File: config.mk
export PLATFORM = asap7
export DESIGN_NAME = coproc_arith_unit
export DESIGN_NICKNAME = d
export VERILOG_FILES = /design/src/rtl/coproc_pkg.sv /design/src/rtl/coproc_arith_unit.sv
export SDC_FILE = /design/constraint.sdc
export NUM_CORES = 1
export LEC_CHECK = 0
export BUFFER_PORTS_ARGS = -buffer_cell BUFx2_ASAP7_75t_R
export CAP_MARGIN = 20
export CORE_ASPECT_RATIO = 1.25
export CORE_MARGIN = 1.5
export CORE_UTILIZATION = 40
export CORNER = TC
export CTS_CLUSTER_SIZE = 40
export DETAILED_ROUTE_END_ITERATION = 8
export PLACE_DENSITY = 0.61
export SLEW_MARGIN = 20
export SYNTH_ARGS = -nofsm -noshare
export SYNTH_HDL_FRONTEND = slang
export SYNTH_SLANG_ARGS = --single-unit
File: constraint.sdc
# times in ps, capacitances in fF
create_clock -name clk -period 1580 [get_ports clk]
set_clock_uncertainty 15 [all_clocks]
set_input_delay 79 -clock clk [delete_from_list [all_inputs] [get_ports clk]]
set_output_delay 79 -clock clk [all_outputs]
set_load 1 [all_outputs]
File: src/rtl/coproc_pkg.sv
// Shared definitions for the coprocessor arithmetic unit: op codes, command
// word field positions, iteration count and FSM state encoding.
package coproc_pkg;

  typedef enum logic [1:0] {
    OP_MUL  = 2'b00,
    OP_DIV  = 2'b01,
    OP_SQRT = 2'b10,
    OP_RSV  = 2'b11
  } op_e;

  typedef enum logic [1:0] {
    IDLE = 2'b00,
    RUN  = 2'b01,
    DONE = 2'b10
  } state_e;

  localparam int unsigned OP_HI   = 23;
  localparam int unsigned A_LSB   = 11;
  localparam int unsigned B_LSB   = 0;
  localparam int unsigned ITER    = 11;
  localparam int unsigned ERR_BIT = 23;

endpackage

File: src/rtl/coproc_arith_unit.sv
// Iterative multiply / divide / square-root engine with a fixed 12-cycle
// schedule, sharing one accumulator + shift register pair across all ops.
module coproc_arith_unit
  import coproc_pkg::*;
#(
  parameter bit          REARM    = 1'b1,
  parameter logic [10:0] DIV0_QUO = 11'h7FF
) (
  input  logic        clk,
  input  logic        rst,
  input  logic        mstart,
  input  logic [23:0] min,
  output logic        mrdy,
  output logic [23:0] mout,
  output logic        busy
);

  state_e      state_q, state_d;
  op_e         op_q, op_d;
  logic [3:0]  cnt_q, cnt_d;
  logic [15:0] acc_q, acc_d;
  logic [21:0] sh_q, sh_d;
  logic [10:0] opnd_q, opnd_d;
  logic        rearm_q, rearm_d;
  logic        mrdy_q, mrdy_d;
  logic        busy_q, busy_d;
  logic [23:0] mout_q, mout_d;

  logic        accept;
  logic [10:0] a_in, b_in;
  op_e         op_in;
  logic [11:0] mul_sum, div_t, sq_rem;
  logic        div_ge;
  logic [15:0] sq_sh, sq_new;
  logic [23:0] result;

  // Datapath: per-iteration step values and the final result formatting.
  always_comb begin
    a_in    = min[A_LSB +: 11];
    b_in    = min[B_LSB +: 11];
    op_in   = op_e'(min[OP_HI -: 2]);
    accept  = (state_q == IDLE) && mstart && (!REARM || !rearm_q);

    mul_sum = {1'b0, acc_q[10:0]} + (sh_q[0] ? {1'b0, opnd_q} : 12'd0);
    div_t   = {acc_q[10:0], sh_q[10]};
    div_ge  = div_t >= {1'b0, opnd_q};
    sq_sh   = {acc_q[13:0], sh_q[21:20]};
    sq_new  = acc_q[15] ? sq_sh + {3'b0, opnd_q, 2'b11}
                        : sq_sh - {3'b0, opnd_q, 2'b01};
    sq_rem  = 12'(acc_q[15] ? acc_q + {4'b0, opnd_q, 1'b1} : acc_q);

    result = '0;
    case (op_q)
      OP_MUL:  result = {2'b0, acc_q[10:0], sh_q[10:0]};
      // With a zero divisor every step keeps the shifted-in dividend, so the
      // remainder register ends up holding the original a.
      OP_DIV: begin
        if (opnd_q == '0) begin
          result          = {2'b0, acc_q[10:0], DIV0_QUO};
          result[ERR_BIT] = 1'b1;
        end else begin
          result = {2'b0, acc_q[10:0], sh_q[10:0]};
        end
      end
      OP_SQRT: result = {1'b0, sq_rem, opnd_q};
      default: result[ERR_BIT] = 1'b1;
    endcase
  end

  always_comb begin
    state_d = state_q;
    op_d    = op_q;
    cnt_d   = cnt_q;
    acc_d   = acc_q;
    sh_d    = sh_q;
    opnd_d  = opnd_q;
    mout_d  = mout_q;
    mrdy_d  = 1'b0;
    rearm_d = mstart ? (rearm_q | accept) : 1'b0;
    busy_d  = accept | (busy_q & ~mrdy_q);

    case (state_q)
      IDLE: begin
        if (accept) begin
          state_d = RUN;
          op_d    = op_in;
          cnt_d   = '0;
          acc_d   = '0;
          case (op_in)
            OP_DIV: begin
              sh_d   = {11'b0, a_in};
              opnd_d = b_in;
            end
            OP_SQRT: begin
              sh_d   = {a_in, b_in};
              opnd_d = '0;
            end
            default: begin
              sh_d   = {11'b0, b_in};
              opnd_d = a_in;
            end
          endcase
        end
      end
      RUN: begin
        cnt_d = cnt_q + 4'd1;
        if (cnt_q == 4'(ITER - 1)) state_d = DONE;
        case (op_q)
          OP_DIV: begin
            acc_d = {4'b0, div_ge ? div_t - {1'b0, opnd_q} : div_t};
            sh_d  = {11'b0, sh_q[9:0], div_ge};
          end
          OP_SQRT: begin
            acc_d  = sq_new;
            sh_d   = {sh_q[19:0], 2'b00};
            opnd_d = {opnd_q[9:0], ~sq_new[15]};
          end
          default: begin
            acc_d = {5'b0, mul_sum[11:1]};
            sh_d  = {11'b0, mul_sum[0], sh_q[10:1]};
          end
        endcase
      end
      DONE: begin
        state_d = IDLE;
        mrdy_d  = 1'b1;
        mout_d  = result;
      end
      default: state_d = IDLE;
    endcase
  end

  always_ff @(posedge clk or posedge rst) begin
    if (rst) begin
      state_q <= IDLE;
      op_q    <= OP_MUL;
      cnt_q   <= '0;
      acc_q   <= '0;
      sh_q    <= '0;
      opnd_q  <= '0;
      rearm_q <= 1'b0;
      mrdy_q  <= 1'b0;
      busy_q  <= 1'b0;
      mout_q  <= '0;
    end else begin
      state_q <= state_d;
      op_q    <= op_d;
      cnt_q   <= cnt_d;
      acc_q   <= acc_d;
      sh_q    <= sh_d;
      opnd_q  <= opnd_d;
      rearm_q <= rearm_d;
      mrdy_q  <= mrdy_d;
      busy_q  <= busy_d;
      mout_q  <= mout_d;
    end
  end

  assign mrdy = mrdy_q;
  assign mout = mout_q;
  assign busy = busy_q;

endmodule

==> run summary, run 1 <==
GRT overflow - 0
fin. max-slew vios - 0
Final Power - 722 µW
critical path type - flip-flop to flip-flop
first-pass GRT wire length - 4650 µm
wire per inst - 2.81 µm
die height - 22.2 µm
Critical Path AT - 638 ps
share of cells above drive strength 1 - 36.9%
Clk Latency, worst-skew pair - 68 ps
warnings from Yosys - 1
Avg Cell Area, Syn - 0.130 µm²
DR vias/cell - 8.33
sequential fraction of the synthesis area - 26.7%
PwrDens - 5760 nW/µm²
Yosys cell types - 40
placed cell area - 124 µm²
Pleak - 0.0875 µW
post-CTS sizing - 0
GRT Total Usage - 9.06%
final worst-path cycle share - 38.0%
First DRT Iteration DRCs - 369
DIE WIDTH - 18.4 µm
flops & latches, synth - 83
# DRC - 0
final setup violation count - 0
fmax - 1660 MHz
H-tree Lvls - 3
number of global-route vias before repair - 7917
Worst Max-Slew Pin Slew - 230 ps
Final GP Congestion - 0.606
hold bufs inserted after CTS - 0
status - complete, no violations
hold crit path type - input port to flip-flop
slowest cell delay on critical path - 158 ps
Vias - 9324
unrepaired setup endpoints after global routing - false
commonest cells after routing, fill and taps aside - AO21x1, DFFASRHQNx1, TIEHIx1, INVx1, XNOR2x2
Antenna Cells - 0
startpoint type of the worst setup path - flip-flop
M3 usage - 20.3%
Crit path required time - 1617 ps
crit path max-delay cell type - DFFASRHQNx1
M2 GRT Util - 19.8%
M4 Use GR - 1.63%
Starting Density - 40.7%
VDD IR max - 0.00145 V
crit path time final - 601 ps
post-DP HPWL - 2240 µm
Worst Hold Path Cells - 2
CP Cell Sequence - NOR2x1 > FAx1 > OAI21x1 > AO32x1 > AOI22x1 > OA21x2 > OA211x2 > AO221x1 > OA211x2 > XNOR2x2 > OR4x1 > NAND2x1
maximum clock insertion buffer count - 2
Final ANT Viol Nets - 0
Cells after Synth - 907
wirelength, routed - 3150 µm
Post-CTS Setup Bufs - 0
CTS Buf Count - 9
most used cell along the critical path - OA211x2
reg2reg path depth - 12
Critical Path Fanout Max - 30
Non-Filler Cell Area, Final - 125 µm²
io pins - 53
Critical Path End Type - flip-flop
commonest non-fill, non-tap cell in the layout - AO21x1
Area growth syn-to-layout - 6.39%
fin nets - 1006
site row count - 70
drt first pass iters - 4
Clock Tree Root - BUFx4
post-route setup TNS - 0 ps
MaxCap Viol Count - 0
max_slew headroom - 28.1%
Most Crowded Layer GR - M3
clock-pin slew on the worst setup and hold paths - 29 ps
final hold vios - 0
CTS tree - done
CTS sink cnt - 83
largest net degree at the start of global routing - 58
die area - 407 µm²
core area - 290 µm²
Synth Cell Area - 118 µm²
IO Port Bufs - 52
kinds of logic after synthesis:
logic type                 after synthesis  share of synthesized area [%]
AOI/OAI and AO/OA                      327                           33.2
xor gates and xnor gates                89                           12.1
adders and majority gates               23                           2.81
buffers and inverters                  163                           8.29
DFF                                     83                           26.7
other                                    1                         0.0371
and+or+nand+nor                        221                           16.8
cell type report:
type | instances | area [µm²]
tie | 83 | 3.63
tap | 140 | 4.08
clock buffer | 10 | 0.991
clock inverter | 6 | 0.816
inverter | 81 | 3.60
timing repair buffer | 57 | 4.23
fill | 1492 | 164
sequential | 83 | 31.5
multi-input combinational | 660 | 76.6
metal layers:
layer  vias to the layer above  wire, µm
M1                        3309         -
M2                        5320      1120
M3                         620      1690
M4                          75       266
M5                           0        65
M6                           0         0
M7                           -         0
Yosys cell counts, drive strengths merged:
cell type,count,area [µm²]
AO21,96,8.40
DFFASRHQN,83,31.5
BUF,82,6.18
INV,81,3.59
XNOR2,71,11.4
AND2,52,4.55
OA211,42,4.90
NAND2,40,3.50
OA21,32,3.27
AO221,31,4.52
AND3,30,2.62
AOI22,29,4.23
OR3,28,2.45
OR2,26,2.27
MAJ,19,2.49
NOR2,19,1.66
AO22,18,2.36
XOR2,18,2.89
AO32,16,1.87
OAI22,14,2.04
OR4,14,1.43
OAI21,12,1.40
AOI21,10,1.17
OA222,8,1.40
AND4,7,0.714
OA22,7,1.02
FA,4,0.816
AO222,3,0.525
OA221,3,0.700
OR5,3,0.350
AO211,2,0.467
AO31,2,0.467
OA31,2,0.437
AND5,1,0.117
NOR3,1,0.160
TIEHI,1,0.0437
through the flow:
step / hold slack (ps) / std cells / worst slack [ps] / util, %
after floorplan: 40.2 / 989 / 1015 / -
after global placement: 41.9 / 1104 / 980 / 42.6
after detailed placement: 42.2 / 1104 / 980 / 42.6
after CTS: 7.24 / 1120 / 983 / 43.3
after global routing: 3.80 / 1120 / 961 / 43.3
final: 9.17 / 1120 / 979 / 43.3
sequential cells by signal, indices dropped and copies added (netlist names):
name     flops
busy         1
state_q      2
opnd_q      11
sh_q        22
mout        24
op_q         2
mrdy         1
cnt_q        4
rearm_q      1
acc_q       15
path summary, 6_finish.rpt:
path                                startpoint                    to  slack (ps)
max                        sh_q[0]$_DFFE_PP0P_  acc_q[7]$_DFFE_PP0P_         979
min                                     mstart     rearm_q$_DFF_PP0_           9
max reg2reg                sh_q[0]$_DFFE_PP0P_  acc_q[7]$_DFFE_PP0P_         979
min reg2reg                mout[9]$_DFFE_PP0P_   mout[9]$_DFFE_PP0P_          41
max in group asynchronous                  rst  acc_q[8]$_DFFE_PP0P_        1381
min in group asynchronous                  rst   mout[5]$_DFFE_PP0P_          17
critical path: cells and delay by family (launching register included):
kind / cells / cell delay, ps
and+or+nand+nor: 3 / 106
adders and majority gates: 1 / 66
xor gates and xnor gates: 1 / 35
AOI/OAI and AO/OA: 7 / 200
DFF: 1 / 158
where the power goes:
group	internal [µW]	total, µW	switching (µW)	leakage [µW]
clock network	13.3	39.1	25.9	0.00188
logic	286	525	239	0.0723
registers	95.4	158	62.8	0.0134
total	395	722	327	0.0875
No activity file was read; power rests on OpenSTA's default activity.
==> run 2: changes to the inputs <==
--- a/config.mk
+++ b/config.mk
@@ -5,6 +5,7 @@
 export SDC_FILE = /design/constraint.sdc
 export NUM_CORES = 1
 export LEC_CHECK = 0
+export ABC_AREA = 1
 export BUFFER_PORTS_ARGS = -buffer_cell BUFx2_ASAP7_75t_R
 export CAP_MARGIN = 20
 export CORE_ASPECT_RATIO = 1.25
==> constraint.sdc (replaced) <==
# times in ps, capacitances in fF
create_clock -name clk -period 623 [get_ports clk]
set_clock_uncertainty 15 [all_clocks]
set_input_delay 31.15 -clock clk [delete_from_list [all_inputs] [get_ports clk]]
set_output_delay 31.15 -clock clk [all_outputs]
set_load 1 [all_outputs]
==> run summary, run 2 <==
H-tree Lvls - 3
Primary FF master, synth - DFFASRHQNx1
Starting Density - 40.8%
final setup violation count - 0
M3 usage - 20.0%
CP Cell Sequence - BUFx3 > INVx2 > NOR2x1 > INVx1 > BUFx3 > OR5x1 > OR5x1 > AOI22x1
Synth area leader - DFFASRHQNx1
startpoint type of the worst setup path - flip-flop
clock-pin slew on the worst setup and hold paths - 28 ps
drt first pass iters - 3
post-DP HPWL - 2270 µm
Final Non-Filler Cells - 1260
DIE WIDTH - 18.6 µm
warnings from Yosys - 1
die height - 22.5 µm
most numerous cell in the Yosys netlist - INVx1
wire per inst - 2.30 µm
first-pass GRT wire length - 4470 µm
setup ws final - 163 ps
First DRT Iteration DRCs - 160
fmax - 2170 MHz
GRT Total Usage - 8.39%
Cells after Synth - 979
site row count - 71
final hold vios - 0
GRT overflow - 0
Critical Path End Type - flip-flop
dpl cells - 1205
# DRC - 0
Final GP Congestion - 0.576
sequential fraction of the synthesis area - 25.8%
wirelength, routed - 2900 µm
IO Port Bufs - 52
MaxCap Viol Count - 0
Antenna Cells - 0
fin nets - 1145
Post-CTS Setup Bufs - 0
VDD IR max - 0.00376 V
Pleak - 0.0885 µW
CTS Buf Count - 9
M2 GRT Util - 17.4%
Min Hold Slack - 4.98 ps
Core Util, Final - 44.6%
status - complete, no violations
number of global-route vias before repair - 8143
post-synthesis adder-cell area fraction - 0.886%
commonest non-fill, non-tap cell in the layout - INVx1
Most Crowded Layer GR - M3
RR Startpoint - op_q[1]$_DFFE_PP0P_
Worst Hold Path Cells - 4
M4 Use GR - 1.44%
Setup WS pre-CTS - 173 ps
unrepaired setup endpoints after global routing - false
largest family of logic cells by synthesized area - compound AO/OA/AOI/OAI gates
post-synth top area share - 25.8%
hold path startpoint - min[12]
Yosys cell types - 44
post-route setup TNS - 0 ps
post-CTS sizing - 0
max reg flops - 24
Final ANT Viol Nets - 0
share of cells above drive strength 1 - 25.5%
slowest cell delay on critical path - 97 ps
DR vias/cell - 7.09
commonest cells after routing, fill and taps aside - INVx1, AO21x1, BUFx2, NAND2x1
Clock Tree Root - BUFx4
Post-synth ARST share - 100%
CTS sink cnt - 83
max_slew headroom - 40.1%
flops & latches, synth - 83
reg2reg path depth - 8
XOR/XNOR Fraction of Synth Area - 9.13%
Area growth syn-to-layout - 9.25%
Synth Cell Area - 122 µm²
die area - 419 µm²
CTS tree - done
largest net degree at the start of global routing - 50
critical path type - flip-flop to flip-flop
crit path time final - 460 ps
PwrDens - 14200 nW/µm²
hold crit path type - input port to flip-flop
core area - 298 µm²
final worst-path cycle share - 73.9%
worst hold endpoint - sh_q[12]$_DFFE_PP0P_
Worst Max-Slew Pin Slew - 192 ps
Critical Path Fanout Max - 16
fill count - 1583
register area - 31.5 µm²
crit path max-delay cell type - OR5x1
Vias - 8938
Crit path required time - 655 ps
Synth top cells by count - INVx1, AO21x1, NAND2x1
post-synthesis simple-gate area fraction - 19.7%
Clk Latency, worst-skew pair - 68 ps
Critical Path AT - 492 ps
maximum clock insertion buffer count - 2
reg-to-reg setup timing slack - 163 ps
multi-input combinational cell area - 77.4 µm²
fin. max-slew vios - 0
top cells by area, synth - DFFASRHQNx1, XOR2x2, AO21x1
io pins - 53
Worst R2R End - mout[5]$_DFFE_PP0P_
Avg Cell Area, Syn - 0.124 µm²
compound-cell area share of the yosys netlist - 33.9%
==> run 2: cell types whose count changed after synthesis, sizes merged, moves of 19 or more <==
cell	previous run	this run
XNOR2	71	10
OR2	26	4
AOI21	10	58
OAI21	12	73
AND2	52	28
XOR2	18	59
BUF	82	63
AO221	31	12
NOR2	19	89
INV	81	146
NAND2	40	98
OR3	28	5
OA211	42	1
==> run 2: kinds of logic (layout without fill, tap and decap cells) <==
| logic type | Yosys count | after routing |
|---|---|---|
| adder cells (fa/ha/maj) | 6 | 6 |
| XOR/XNOR | 69 | 69 |
| flip-flops | 83 | 83 |
| other | 1 | 83 |
| AO/OA/AOI/OAI | 358 | 358 |
| AND/OR/NAND/NOR | 253 | 253 |
| buffers and inverters | 209 | 266 |
==> run 2: per-layer routing <==
metal  share of wire (%)  routed length [µm]
M3                    57                1660
M5                   1.6                  45
M7                     0                   0
M2                    36                1050
M6                     0                   0
M4                   5.1                 148
==> run 2: power breakdown <==
part	switching, µW	total, µW	leakage, µW	internal, µW
Clock	61.7	100	0.00195	38.4
Sequential	115	354	0.0137	239
Combinational	817	1430	0.0729	618
==> run 2: worst max-delay path by stage <==
stage / startpoint / end / slack, ps / cells past startpoint
2_1_floorplan: acc_q[0]$_DFFE_PP0P_ / mout[19]$_DFFE_PP0P_ / 238 / 13
3_3_place_gp: op_q[1]$_DFFE_PP0P_ / mout[6]$_DFFE_PP0P_ / 174 / 8
3_5_place_dp: op_q[1]$_DFFE_PP0P_ / mout[5]$_DFFE_PP0P_ / 173 / 8
5_1_grt: op_q[1]$_DFFE_PP0P_ / mout[5]$_DFFE_PP0P_ / 145 / 8
4_1_cts: op_q[1]$_DFFE_PP0P_ / mout[5]$_DFFE_PP0P_ / 167 / 8
6_report: op_q[1]$_DFFE_PP0P_ / mout[5]$_DFFE_PP0P_ / 163 / 8
==> run 2: per-stage QoR <==
| stage | total power [µW] | area [µm²] |
|---|---|---|
| 2_1_floorplan | 1660 | 125 |
| 6_report | 1890 | 133 |
| 3_5_place_dp | 1790 | 128 |
| 3_3_place_gp | 1780 | 128 |
| 5_1_grt | 1970 | 133 |
| 4_1_cts | 1890 | 133 |
==> run 2: final cells by class <==
type,count,share of cell area (%)
repair buffers,105,5.94
flip-flops and latches,83,23.7
clock inverters,4,0.460
well taps,142,3.11
clock buffers,11,0.899
inverters,146,4.99
tie cells,83,2.73
multi-input cells,686,58.2
==> run 2: critical path, delay by kind of cell, from the launching register on <==
| kind | cells | cell delay, ps |
|---|---|---|
| simple gates | 3 | 202 |
| buf+inv | 4 | 120 |
| flops | 1 | 58 |
| compound gates | 1 | 34 |
==> run 2: repair_timing <==
action                                  4_1_cts  5_1_grt
hold buffers                                 39        1
endpoints found under the setup margin        0        0
hold endpoints to repair                     65        1
==> run 3: changes to the inputs <==
==> constraint.sdc (replaced) <==
# times in ps, capacitances in fF
create_clock -name clk -period 430 [get_ports clk]
set_clock_uncertainty 15 [all_clocks]
set_input_delay 21.5 -clock clk [delete_from_list [all_inputs] [get_ports clk]]
set_output_delay 21.5 -clock clk [all_outputs]
set_load 1 [all_outputs]
==> run summary, run 3 (synthesis gave the netlist of run 2 again) <==
maximum clock insertion buffer count - 2
setup ws final - 35.7 ps
DIE WIDTH - 18.6 µm
fin nets - 1205
GRT overflow - 0
Clk Latency, worst-skew pair - 69 ps
CTS tree - done
site row count - 71
first-pass GRT wire length - 4610 µm
hold crit path type - input port to flip-flop
VDD IR max - 0.00597 V
critical path type - flip-flop to flip-flop
io pins - 53
commonest non-fill, non-tap cell in the layout - INVx1
drt first pass iters - 4
fmax - 2540 MHz
status - complete, no violations
commonest cells after routing, fill and taps aside - INVx1, BUFx2, AO21x1, NAND2x1
final setup violation count - 0
post-route setup TNS - 0 ps
Post-CTS Setup Bufs - 0
Clock Tree Root - BUFx4
IO Port Bufs - 52
fin. max-slew vios - 0
post-DP HPWL - 2340 µm
crit path time final - 394 ps
Antenna Cells - 0
H-tree Lvls - 3
wire per inst - 2.26 µm
# DRC - 0
MaxCap Viol Count - 0
Final GP Congestion - 0.587
Critical Path AT - 431 ps
Final ANT Viol Nets - 0
placed cell area - 131 µm²
Area growth syn-to-layout - 13.8%
Critical Path End Type - flip-flop
final hold vios - 0
Non-Filler Cell Area, Final - 139 µm²
number of global-route vias before repair - 8722
GRT Total Usage - 8.63%
clock-pin slew on the worst setup and hold paths - 29 ps
die height - 22.5 µm
unrepaired setup endpoints after global routing - false
PwrDens - 20300 nW/µm²
max reg flops - 24
Crit path required time - 466 ps
Starting Density - 40.8%
final worst-path cycle share - 91.7%
CTS Buf Count - 9
die area - 419 µm²
Critical Path Fanout Max - 8
max_slew headroom - 47.3%
wirelength, routed - 2990 µm
Setup WS pre-CTS - 39.6 ps
share of cells above drive strength 1 - 29.3%
startpoint type of the worst setup path - flip-flop
First DRT Iteration DRCs - 163
Min Hold Slack - 5.03 ps
DR vias/cell - 7.05
Vias - 9311
Pleak - 0.0957 µW
core area - 298 µm²
Worst Max-Slew Pin Slew - 169 ps
CTS sink cnt - 83
largest net degree at the start of global routing - 54
## run 3: cell count changes in the layout (fill, tap and decap cells not counted), sizes merged
cell     delta
BUF        +59
CKINVDC     +1
INV         +1
## run 3: final cells by class
cell class / count / area, µm²
flip-flops and latches: 83 / 31.5
well taps: 142 / 4.14
tie cells: 83 / 3.63
clock buffers: 10 / 1.09
inverters: 146 / 6.63
clock inverters: 6 / 1.08
fillers: 1557 / 160
repair buffers: 165 / 13.1
multi-input cells: 686 / 77.4
## run 3: worst paths after layout
check | start | end | slack (ps) | depth (start not counted)
setup / recovery | opnd_q[6]$_DFFE_PP0P_ | acc_q[6]$_DFFE_PP0P_ | 36 | 12
hold / removal | min[11] | opnd_q[0]$_DFFE_PP0P_ | 5 | 5
setup reg to reg | opnd_q[6]$_DFFE_PP0P_ | acc_q[6]$_DFFE_PP0P_ | 36 | 12
hold reg to reg | mout[7]$_DFFE_PP0P_ | mout[7]$_DFFE_PP0P_ | 42 | 1
max in group asynchronous | rst | sh_q[12]$_DFFE_PP0P_ | 281 | 7
min in group asynchronous | rst | busy$_DFF_PP0_ | 17 | 6
## run 3: layer usage
layer | vias to the layer above | global-route usage [%] | wire length, µm
M1 | 3555 | - | -
M2 | 5260 | 17.7 | 1050
M3 | 447 | 20.3 | 1680
M4 | 49 | 1.90 | 205
M5 | 0 | 1.43 | 55
M6 | 0 | 0 | 0
M7 | - | 0 | 0
## run 3: repair_timing
item	in CTS	in global routing
hold endpoints to repair	67	1
hold buffers	68	1
gates resized for setup	0	0
## run 3: report_power, final
part	total, µW	switching, µW	internal (µW)
clock network	155	99.3	55.3
logic	2210	1250	951
registers	457	112	345
## run 3: worst max-delay path: stages, from the launching register on
cell and delay, ps:
DFFASRHQNx1 104, NOR2x1 33, XOR2x2 40, INVx1 21, NOR2x1 19, AND2x2 27, NAND2x2 15, NAND2x1 19
AOI21x1 18, OAI21x1 16, NAND2x1 18, OAI21x1 16, NAND2x2 15
## run 3: metrics by stage
step | util [%] | power (µW) | instances
after floorplan | - | 2410 | 1061
after global placement | 44.1 | 2640 | 1236
after detailed placement | 44.1 | 2650 | 1236
after CTS | 46.4 | 2820 | 1320
after global routing | 46.5 | 2930 | 1321
final | 46.5 | 2820 | 1321
